### src/rtl/vis_byte_streamer_if.sv
// rtl/vis_byte_streamer_if.sv - visibility word bus and output byte stream bundle
interface vis_byte_streamer_if #(
    parameter int WIDTH = 32
);
    logic [WIDTH-1:0] bus_revis_i;
    logic [WIDTH-1:0] bus_imvis_i;
    logic             bus_valid_i;
    logic             bus_ready_o;
    logic             bus_last_i;
    logic             m_tvalid;
    logic             m_tready;
    logic             m_tlast;
    logic [7:0]       m_tdata;

    // Streamer side: consumes visibility words, produces bytes
    modport slave (
        input  bus_revis_i,
        input  bus_imvis_i,
        input  bus_valid_i,
        input  bus_last_i,
        input  m_tready,
        output bus_ready_o,
        output m_tvalid,
        output m_tlast,
        output m_tdata
    );

    // Environment side: drives visibility words, sinks bytes
    modport master (
        output bus_revis_i,
        output bus_imvis_i,
        output bus_valid_i,
        output bus_last_i,
        output m_tready,
        input  bus_ready_o,
        input  m_tvalid,
        input  m_tlast,
        input  m_tdata
    );
endinterface

### src/rtl/vis_byte_streamer.sv
// rtl/vis_byte_streamer.sv - visibility words to framed byte stream with header and length check
module vis_byte_streamer #(
    parameter int         WIDTH = 32,
    parameter int         VIS_N = 6,
    parameter logic [7:0] SYNC  = 8'hA5,
    parameter int         FBITS = 16
) (
    input  logic                 bus_clock,
    input  logic                 areset_n,
    vis_byte_streamer_if.slave   bus,
    input  logic                 err_clear_i,
    output logic [FBITS-1:0]     frame_o,
    output logic                 error_o
);
    localparam int NB = 2 * WIDTH / 8;
    localparam int BW = (NB > 1) ? $clog2(NB) : 1;
    localparam int VW = $clog2(VIS_N + 1);
    localparam logic [BW-1:0] LAST_B  = BW'(NB - 1);
    localparam logic [VW-1:0] VCNT_LW = VW'(VIS_N - 1);
    localparam logic [VW-1:0] VCNT_SAT = VW'(VIS_N);

    localparam logic [1:0] S_IDLE = 2'd0;
    localparam logic [1:0] S_HEAD = 2'd1;
    localparam logic [1:0] S_DATA = 2'd2;

    logic [1:0]         state_q, state_d;
    logic [1:0]         hidx_q, hidx_d;
    logic               hdr_err_q, hdr_err_d;
    logic [2*WIDTH-1:0] hold_q, hold_d;
    logic [BW-1:0]      bidx_q, bidx_d;
    logic               full_q, full_d;
    logic               lat_last_q, lat_last_d;
    logic [VW-1:0]      vcnt_q, vcnt_d;
    logic [FBITS-1:0]   frame_q, frame_d;
    logic               error_q, error_d;

    logic               tvalid, tlast, bready;
    logic [7:0]         tdata;
    logic [15:0]        fr16;
    logic               byte_acc, word_acc, last_byte, err_set;

    assign fr16      = 16'(frame_q);
    assign last_byte = full_q && (bidx_q == LAST_B);

    // Output byte mux and ready; ready looks through to m_tready so words stream without bubbles.
    // Once the frame's final word is held, no further word is taken: the next frame needs its own header.
    always_comb begin
        tvalid = 1'b0;
        tlast  = 1'b0;
        tdata  = 8'h00;
        bready = 1'b0;
        case (state_q)
            S_HEAD: begin
                tvalid = 1'b1;
                case (hidx_q)
                    2'd0:    tdata = SYNC;
                    2'd1:    tdata = fr16[7:0];
                    2'd2:    tdata = fr16[15:8];
                    default: tdata = {7'b0, hdr_err_q};
                endcase
            end
            S_DATA: begin
                tvalid = full_q;
                tdata  = full_q ? hold_q[{bidx_q, 3'b000} +: 8] : 8'h00;
                tlast  = last_byte && lat_last_q;
                bready = !full_q || (last_byte && bus.m_tready && !lat_last_q);
            end
            default: ;
        endcase
    end

    assign bus.m_tvalid    = tvalid;
    assign bus.m_tlast     = tlast;
    assign bus.m_tdata     = tdata;
    assign bus.bus_ready_o = bready;
    assign frame_o         = frame_q;
    assign error_o         = error_q;

    assign byte_acc = tvalid && bus.m_tready;
    assign word_acc = bus.bus_valid_i && bready;

    // Length violation: early last, or missing last on the expected final word
    assign err_set = word_acc &&
                     ((bus.bus_last_i && (vcnt_q != VCNT_LW)) ||
                      (!bus.bus_last_i && (vcnt_q == VCNT_LW)));

    // Next-state: frame sequencing, holding register, counters, sticky error
    always_comb begin
        state_d    = state_q;
        hidx_d     = hidx_q;
        hdr_err_d  = hdr_err_q;
        hold_d     = hold_q;
        bidx_d     = bidx_q;
        full_d     = full_q;
        lat_last_d = lat_last_q;
        vcnt_d     = vcnt_q;
        frame_d    = frame_q;
        error_d    = err_set || (error_q && !err_clear_i);
        case (state_q)
            S_IDLE: begin
                if (bus.bus_valid_i) begin
                    state_d   = S_HEAD;
                    hidx_d    = 2'd0;
                    vcnt_d    = '0;
                    hdr_err_d = error_q;
                end
            end
            S_HEAD: begin
                if (byte_acc) begin
                    if (hidx_q == 2'd3) begin
                        state_d = S_DATA;
                        full_d  = 1'b0;
                    end else begin
                        hidx_d = hidx_q + 2'd1;
                    end
                end
            end
            S_DATA: begin
                if (byte_acc) begin
                    if (bidx_q == LAST_B) begin
                        full_d = 1'b0;
                        if (lat_last_q) begin
                            frame_d = frame_q + FBITS'(1);
                            state_d = S_IDLE;
                        end
                    end else begin
                        bidx_d = bidx_q + BW'(1);
                    end
                end
                if (word_acc) begin
                    hold_d     = {bus.bus_imvis_i, bus.bus_revis_i};
                    bidx_d     = '0;
                    full_d     = 1'b1;
                    lat_last_d = bus.bus_last_i;
                    if (vcnt_q != VCNT_SAT) begin
                        vcnt_d = vcnt_q + VW'(1);
                    end
                end
            end
            default: state_d = S_IDLE;
        endcase
    end

    // State registers; reset discards any partial frame
    always_ff @(posedge bus_clock or negedge areset_n) begin
        if (!areset_n) begin
            state_q    <= S_IDLE;
            hidx_q     <= 2'd0;
            hdr_err_q  <= 1'b0;
            hold_q     <= '0;
            bidx_q     <= '0;
            full_q     <= 1'b0;
            lat_last_q <= 1'b0;
            vcnt_q     <= '0;
            frame_q    <= '0;
            error_q    <= 1'b0;
        end else begin
            state_q    <= state_d;
            hidx_q     <= hidx_d;
            hdr_err_q  <= hdr_err_d;
            hold_q     <= hold_d;
            bidx_q     <= bidx_d;
            full_q     <= full_d;
            lat_last_q <= lat_last_d;
            vcnt_q     <= vcnt_d;
            frame_q    <= frame_d;
            error_q    <= error_d;
        end
    end
endmodule
### src/flat_wrapper.sv
// flat-port wrapper written by rule: the top's interface ports become plain ports
module vis_byte_streamer_flat 
#(
    parameter int         WIDTH = 32,
    parameter int         VIS_N = 6,
    parameter logic [7:0] SYNC  = 8'hA5,
    parameter int         FBITS = 16
)
  (bus_clock, areset_n, err_clear_i, frame_o, error_o, bus_bus_revis_i, bus_bus_imvis_i, bus_bus_valid_i, bus_bus_last_i, bus_m_tready, bus_bus_ready_o, bus_m_tvalid, bus_m_tlast, bus_m_tdata);
  vis_byte_streamer_if #(.WIDTH(WIDTH)) bus_i ();
  input  logic bus_clock;
  input  logic areset_n;
  input  logic err_clear_i;
  output logic [FBITS-1:0] frame_o;
  output logic error_o;
  input wire logic [$bits(bus_i.bus_revis_i)-1:0] bus_bus_revis_i;
  input wire logic [$bits(bus_i.bus_imvis_i)-1:0] bus_bus_imvis_i;
  input wire logic [$bits(bus_i.bus_valid_i)-1:0] bus_bus_valid_i;
  input wire logic [$bits(bus_i.bus_last_i)-1:0] bus_bus_last_i;
  input wire logic [$bits(bus_i.m_tready)-1:0] bus_m_tready;
  output wire logic [$bits(bus_i.bus_ready_o)-1:0] bus_bus_ready_o;
  output wire logic [$bits(bus_i.m_tvalid)-1:0] bus_m_tvalid;
  output wire logic [$bits(bus_i.m_tlast)-1:0] bus_m_tlast;
  output wire logic [$bits(bus_i.m_tdata)-1:0] bus_m_tdata;
  assign bus_i.bus_revis_i = bus_bus_revis_i;
  assign bus_i.bus_imvis_i = bus_bus_imvis_i;
  assign bus_i.bus_valid_i = bus_bus_valid_i;
  assign bus_i.bus_last_i = bus_bus_last_i;
  assign bus_i.m_tready = bus_m_tready;
  assign bus_bus_ready_o = bus_i.bus_ready_o;
  assign bus_m_tvalid = bus_i.m_tvalid;
  assign bus_m_tlast = bus_i.m_tlast;
  assign bus_m_tdata = bus_i.m_tdata;
  vis_byte_streamer #(.WIDTH(WIDTH), .VIS_N(VIS_N), .SYNC(SYNC), .FBITS(FBITS)) u_core (.bus_clock(bus_clock), .areset_n(areset_n), .bus(bus_i), .err_clear_i(err_clear_i), .frame_o(frame_o), .error_o(error_o));
endmodule
### config.mk
export PLATFORM = asap7
export DESIGN_NAME = vis_byte_streamer_flat
export DESIGN_NICKNAME = d
export VERILOG_FILES = /design/src/rtl/vis_byte_streamer_if.sv /design/src/rtl/vis_byte_streamer.sv /design/src/flat_wrapper.sv
export SDC_FILE = /design/constraint.sdc
export NUM_CORES = 1
export LEC_CHECK = 0
export ABC_AREA = 1
export BUFFER_PORTS_ARGS = -buffer_cell BUFx2_ASAP7_75t_R
export CAP_MARGIN = 10
export CORE_MARGIN = 1
export CORE_UTILIZATION = 52
export CORNER = TC
export CTS_CLUSTER_DIAMETER = 40
export DETAILED_ROUTE_END_ITERATION = 8
export PLACE_DENSITY = 0.91
export SETUP_SLACK_MARGIN = 5.0
export SLEW_MARGIN = 10
export SYNTH_ARGS = -nofsm -noshare
export SYNTH_HDL_FRONTEND = slang
export SYNTH_SLANG_ARGS = --single-unit
### constraint.sdc
# times in ps, capacitances in fF
create_clock -name bus_clock -period 290 [get_ports bus_clock]
set_clock_uncertainty 5 [all_clocks]
set_input_delay 58 -clock bus_clock [delete_from_list [all_inputs] [get_ports bus_clock]]
set_output_delay 58 -clock bus_clock [all_outputs]
set_load 1 [all_outputs]
==> results of run 1 <==
power by group:
part	internal, mW	switching (mW)
logic	0.494	0.430
registers	0.574	0.167
clock network	0.0845	0.150
total	1.15	0.747
cells in the mapped netlist, drive strengths merged:
library cell	count	share of area, %
OR3	31	3.5
AND2	4	0.45
OR4	3	0.40
NOR3	6	1.2
BUF	30	3.4
XNOR2	1	0.21
AO221	3	0.57
OAI21	22	3.3
OAI22	1	0.19
XOR2	14	2.9
AOI211	1	0.23
INV	63	3.6
AOI22	1	0.19
OA21	3	0.40
AOI221	8	2.1
DFFASRHQN	94	46
AO21	121	14
AND3	6	0.68
NAND2	33	4.0
TIEHI	1	0.057
AOI21	3	0.45
NAND3	4	0.83
NOR2	85	9.9
AND4	10	1.3
cell type report:
cell class / instances / area [um2]
fill: 448 / 31.0
inverter: 63 / 3.06
tap: 88 / 2.57
multi-input combinational: 361 / 39.8
clock buffer: 11 / 1.20
timing repair inverter: 1 / 0.117
clock inverter: 5 / 0.700
timing repair buffer: 251 / 26.2
sequential: 94 / 35.6
tie: 94 / 4.11
what timing repair did:
item / CTS / global route
cloned: 25 / 3
hold buffers: 17 / 42
pin swaps: 48 / 33
resized for setup: 134 / 23
setup buffers: 29 / 11
setup endpoints to repair: 89 / 102
endpoints found under the hold margin: 48 / 42
cells by family after synthesis:
group,after synthesis,share of synthesized area (%)
compound gates,163,21.2
xor+xnor,15,3.12
buf+inv,93,7.07
flops,94,46.2
other cells,1,0.0567
simple gates,182,22.4
stage by stage:
step                      instances  setup TNS [ps]  area [um2]  hold slack (ps)
after floorplan                 641           -30.7        81.6             31.8
after global placement          831           -10.6        92.8             52.0
after detailed placement        831           -73.7        92.8             52.4
after CTS                       918           -3893         109           0.0271
after global routing            968           -5710         113          -0.0669
final                           968           -5207         113             2.21
worst max path at each step:
| stage | start | to | slack [ps] | cells after the start |
|---|---|---|---|---|
| 2_1_floorplan | u_core.state_q[0] | u_core.frame_o[9] | -5 | 10 |
| 3_3_place_gp | u_core.bidx_q[1] | bus_m_tdata[2] | -3 | 7 |
| 4_1_cts | u_core.bidx_q[0] | bus_m_tdata[3] | -73 | 7 |
| 6_report | u_core.bidx_q[0] | bus_m_tdata[3] | -91 | 6 |
| 5_1_grt | u_core.bidx_q[0] | bus_m_tdata[3] | -95 | 7 |
| 3_5_place_dp | u_core.bidx_q[0] | u_core.hold_q[56] | -7 | 9 |
layer usage:
metal / track usage, % / share of wire [%] / vias up
M7: 0.319 / 0.23 / -
M6: 0 / 0 / 2
M5: 6.14 / 6.3 / 2
M4: 4.59 / 16 / 154
M3: 31.7 / 52 / 898
M2: 29.4 / 25 / 3749
M1: - / - / 2374
state kept, by name, indices dropped and copies added, names as in the netlist:
register / cells
u_core.bidx_q: 3
u_core.error_o: 1
u_core.frame_o: 16
u_core.full_q: 1
u_core.hdr_err_q: 1
u_core.hidx_q: 2
u_core.hold_q: 64
u_core.lat_last_q: 1
u_core.state_q: 2
u_core.vcnt_q: 3
==> results.txt, run 1 <==
outcome -> complete, but fails checks
failing checks -> negative setup slack
Max VDD drop -> 5140 uV
Worst setup SP type -> flop
Reg2Reg Depth -> 13
pre-CTS setup slack -> -6.86 ps
RSZ-0062 raised after global routing -> true
Slew Viols, Final -> 0
hpwl dp -> 1.31 mm
WL M2 -> 664 um
Final Util -> 78.6%
CP dominant cell by count -> AO21x1
setup slack, reg-to-reg -> -70 ps
port bufs -> 97
Hold Crit Depth -> 2
commonest cells after routing, fill and taps aside -> BUFx2 (146), AO21x1 (121), DFFASRHQNx1 (94), TIEHIx1 (94), NOR2x2 (56)
DR vias -> 7179
capture point of the worst reg-to-reg path -> u_core.hold_q[41]
Synth Area per Inst -> 0.141 um2
die width -> 14.2 um
commonest non-fill, non-tap cell in the layout -> BUFx2
number of synthesized register bits -> 94
Cells after Synth -> 548
Top delay family on crit path -> flip-flops
Final nets -> 945
Initial Utilization -> 53.4%
wire length on M4 -> 419 um
CTS sink cnt -> 94
Critical Path End Type -> output pin
CTS tree -> done
Tcrit/Tclk final -> 131%
grt ovf -> 0
Max Fclk -> 2630 MHz
CP max stage cell -> DFFASRHQNx1
die area -> 201 um2
drt drc -> 0
Total Wirelength -> 2.61 mm
share of layout cells above drive strength 1 -> 42.2%
Core Box Area -> 144 um2
# diodes -> 0
die height -> 14.2 um
PnR worst setup slack -> -90.9 ps
Leakage -> 107 nW
GPL Wtd Cong -> 0.582
total chip power -> 1.90 mW
Syn Std Cell Area -> 77.1 um2
yosys warns -> 1
I/O pin total -> 98
total CTS buffers -> 9
pwr dens -> 16800 mW/mm2
largest net degree at the start of global routing -> 63
post-DR vias/cell -> 7.42
Starting DRT DRC Count -> 255
vias in the first global route -> 6413
global-route wire length before repair -> 3.58 mm
Reg clk slew, reported paths -> 32 ps
clock latency on the worst-skew pair -> 69 ps
htree depth -> 3
row count -> 44
Routed M3 length -> 1.35 mm
first-pass iteration count of the detailed router -> 4
HP Class -> primary input to flop
Root Driver -> BUFx4
WP data required -> 227 ps
worst-path fanout max -> 25
Crit Path Category -> flop to output pin
worst r2r src -> u_core.bidx_q[0]
Final setup viols -> 97
arrival time at the worst endpoint -> 318 ps
HP Start -> bus_bus_revis_i[15]
WL per Instance -> 2.69 um
Area Overhead vs Synth -> 47.0%
Worst path max stage delay -> 80 ps
gr usage total -> 14.8%
Distinct cells, synth -> 29
ANT nets after route -> 0
CTS max path bufs -> 2
max cap viols -> 0
sequential-to-total area share from yosys stat -> 46.2%
Final Hold Fails -> 0
critical path, cell by cell -> BUFx5, AO21x1, AO21x1, AND4x1, OAI21x1, BUFx3
WP buf/inv -> 2
min Tclk post-route -> 381 ps
Worst-Margin Slew -> 133 ps
Worst slew margin -> 58.4%
Worst Hold Endpoint -> u_core.hold_q[15]
Power figures use the tool's default switching activity.
==> inputs of run 2 (changes only) <==
Settings changed: REMOVE_ABC_BUFFERS from default to 1.
==> run 2 against run 1 <==
  * Sequential cell count stayed put
  * The run still ends with negative setup slack unresolved
  * Sequential share of layout area is 0.61 points higher
  * Cell area is 1.9% lower
  * Power is 3.6% lower
  * Register-to-register slack better by 18 ps
  * Count of clock-buffer cells in the layout is 1 higher
  * Largest cell class unchanged
==> results.txt, run 2 (synthesis results as in run 1) <==
GPL Wtd Cong -> 0.582
WL per Instance -> 2.28 um
Routed M3 length -> 1.17 mm
sw power -> 0.698 mW
hpwl dp -> 1.29 mm
total chip power -> 1.83 mW
htree depth -> 3
Final Hold Fails -> 0
Reg2Reg Depth -> 13
row count -> 44
Area Overhead vs Synth -> 44.2%
I/O pin total -> 98
global-route wire length before repair -> 2.97 mm
Register Area -> 35.6 um2
Max VDD drop -> 4960 uV
Final setup viols -> 98
arrival time at the worst endpoint -> 305 ps
vias in the first global route -> 5977
Tcrit/Tclk final -> 127%
failing checks -> negative setup slack
worst-path fanout max -> 10
Final Util -> 77.1%
max cap viols -> 0
Starting DRT DRC Count -> 122
share of layout cells above drive strength 1 -> 41.4%
max layer used -> M5
Logic pwr share -> 47.9%
largest register by flop count -> u_core.hold_q
# diodes -> 0
setup slack, reg-to-reg -> -52 ps
post-DR vias/cell -> 6.97
Initial Utilization -> 53.4%
crit path to -> bus_m_tdata[1]
worst r2r src -> u_core.bidx_q[0]
CTS tree -> done
clock latency on the worst-skew pair -> 67 ps
total CTS buffers -> 9
DR vias -> 6631
min Tclk post-route -> 368 ps
Max Fclk -> 2720 MHz
RSZ-0062 raised after global routing -> true
drt drc -> 0
Worst slew margin -> 61.9%
Critical Path End Type -> output pin
area of the multi-input gates -> 40.3 um2
Final nets -> 929
gr usage total -> 12.0%
Reg clk slew, reported paths -> 32 ps
CTS max path bufs -> 2
WP data required -> 227 ps
die area -> 201 um2
Core Box Area -> 144 um2
Switching Share -> 38.1%
outcome -> complete, but fails checks
grt ovf -> 0
CTS sink cnt -> 94
capture point of the worst reg-to-reg path -> u_core.frame_o[2]
first-pass iteration count of the detailed router -> 4
commonest cells after routing, fill and taps aside -> BUFx2 (146), AO21x1 (121), DFFASRHQNx1 (94), TIEHIx1 (94), NOR2x2 (58)
Worst setup SP type -> flop
max reg flops -> 64
pwr dens -> 16500 mW/mm2
Leakage -> 102 nW
wire length on M4 -> 318 um
port bufs -> 97
PnR worst setup slack -> -77.9 ps
Worst Setup SP -> u_core.bidx_q[0]
die width -> 14.2 um
ANT nets after route -> 0
HP Class -> primary input to flop
sequential power share -> 40.0%
Worst-Margin Slew -> 122 ps
Root Driver -> BUFx4
Filler Cell Count -> 499
clock network power share -> 12.1%
die height -> 14.2 um
WL M2 -> 598 um
largest net degree at the start of global routing -> 37
Slew Viols, Final -> 0
P_int -> 1.13 mW
commonest non-fill, non-tap cell in the layout -> BUFx2
Total Wirelength -> 2.17 mm
Crit Path Category -> flop to output pin
==> run 2: timing repair <==
action | 4_1_cts | 5_1_grt
cloned | 15 | 5
setup buffers | 25 | 15
gates resized for setup | 116 | 44
hold buffers | 2 | 53
endpoints found under the setup margin | 89 | 101
pin swaps | 31 | 31
endpoints found under the hold margin | 25 | 53
==> run 2: per-stage QoR <==
stage	instances	setup TNS [ps]	instance area (um2)	hold slack, ps	worst slack, ps
after detailed placement	826	-399	91.7	53.5	-8.99
after global placement	826	-204	91.7	51.6	-5.54
after CTS	883	-2252	103	0.825	-70.1
final	952	-4124	111	1.28	-77.9
after floorplan	611	-19539	78.6	31.8	-274
after global routing	952	-4848	111	-2.05	-87.8
==> run 2: worst max-delay path: stages (launching register included) <==
cell and delay [ps]:
DFFASRHQNx1 73, BUFx3 29, BUFx4f 25, AO21x1 23, AO21x1 17, AND4x1 32
OAI21x1 13, BUFx2 23
==> run 2: final cells by class <==
type / instances / area share, %
clock buffers: 12 / 1.14
clock inverters: 4 / 0.328
inverters: 63 / 2.71
multi-input cells: 362 / 36.2
flip-flops and latches: 94 / 32.0
well taps: 88 / 2.31
tie cells: 94 / 3.70
repair buffers: 234 / 21.5
repair inverters: 1 / 0.105
==> run 2: per-layer routing <==
layer	vias up	track usage [%]
M6	0	0
M5	0	3.55
M7	-	0
M2	3531	25.1
M1	2343	-
M4	88	4.21
M3	669	25.4
==> run 2: power by group through the flow <==
stage / logic (mW) / registers, mW / clock network, mW
after detailed placement: 0.712 / 0.699 / 0
after global routing: 0.905 / 0.739 / 0.231
final: 0.878 / 0.732 / 0.222
after floorplan: 0.521 / 0.704 / 0
after global placement: 0.699 / 0.696 / 0
after CTS: 0.794 / 0.715 / 0.217
==> run 2: worst min path at each step <==
stage | start | end | slack (ps) | cells past startpoint
after floorplan | areset_n | u_core.bidx_q[0] | 32 | 0
after global placement | u_core.full_q | u_core.full_q | 52 | 1
after detailed placement | u_core.full_q | u_core.full_q | 54 | 1
after CTS | bus_bus_revis_i[29] | u_core.hold_q[29] | 0.8 | 2
after global routing | bus_bus_revis_i[2] | u_core.hold_q[2] | -2 | 2
final | bus_bus_revis_i[2] | u_core.hold_q[2] | 1 | 2
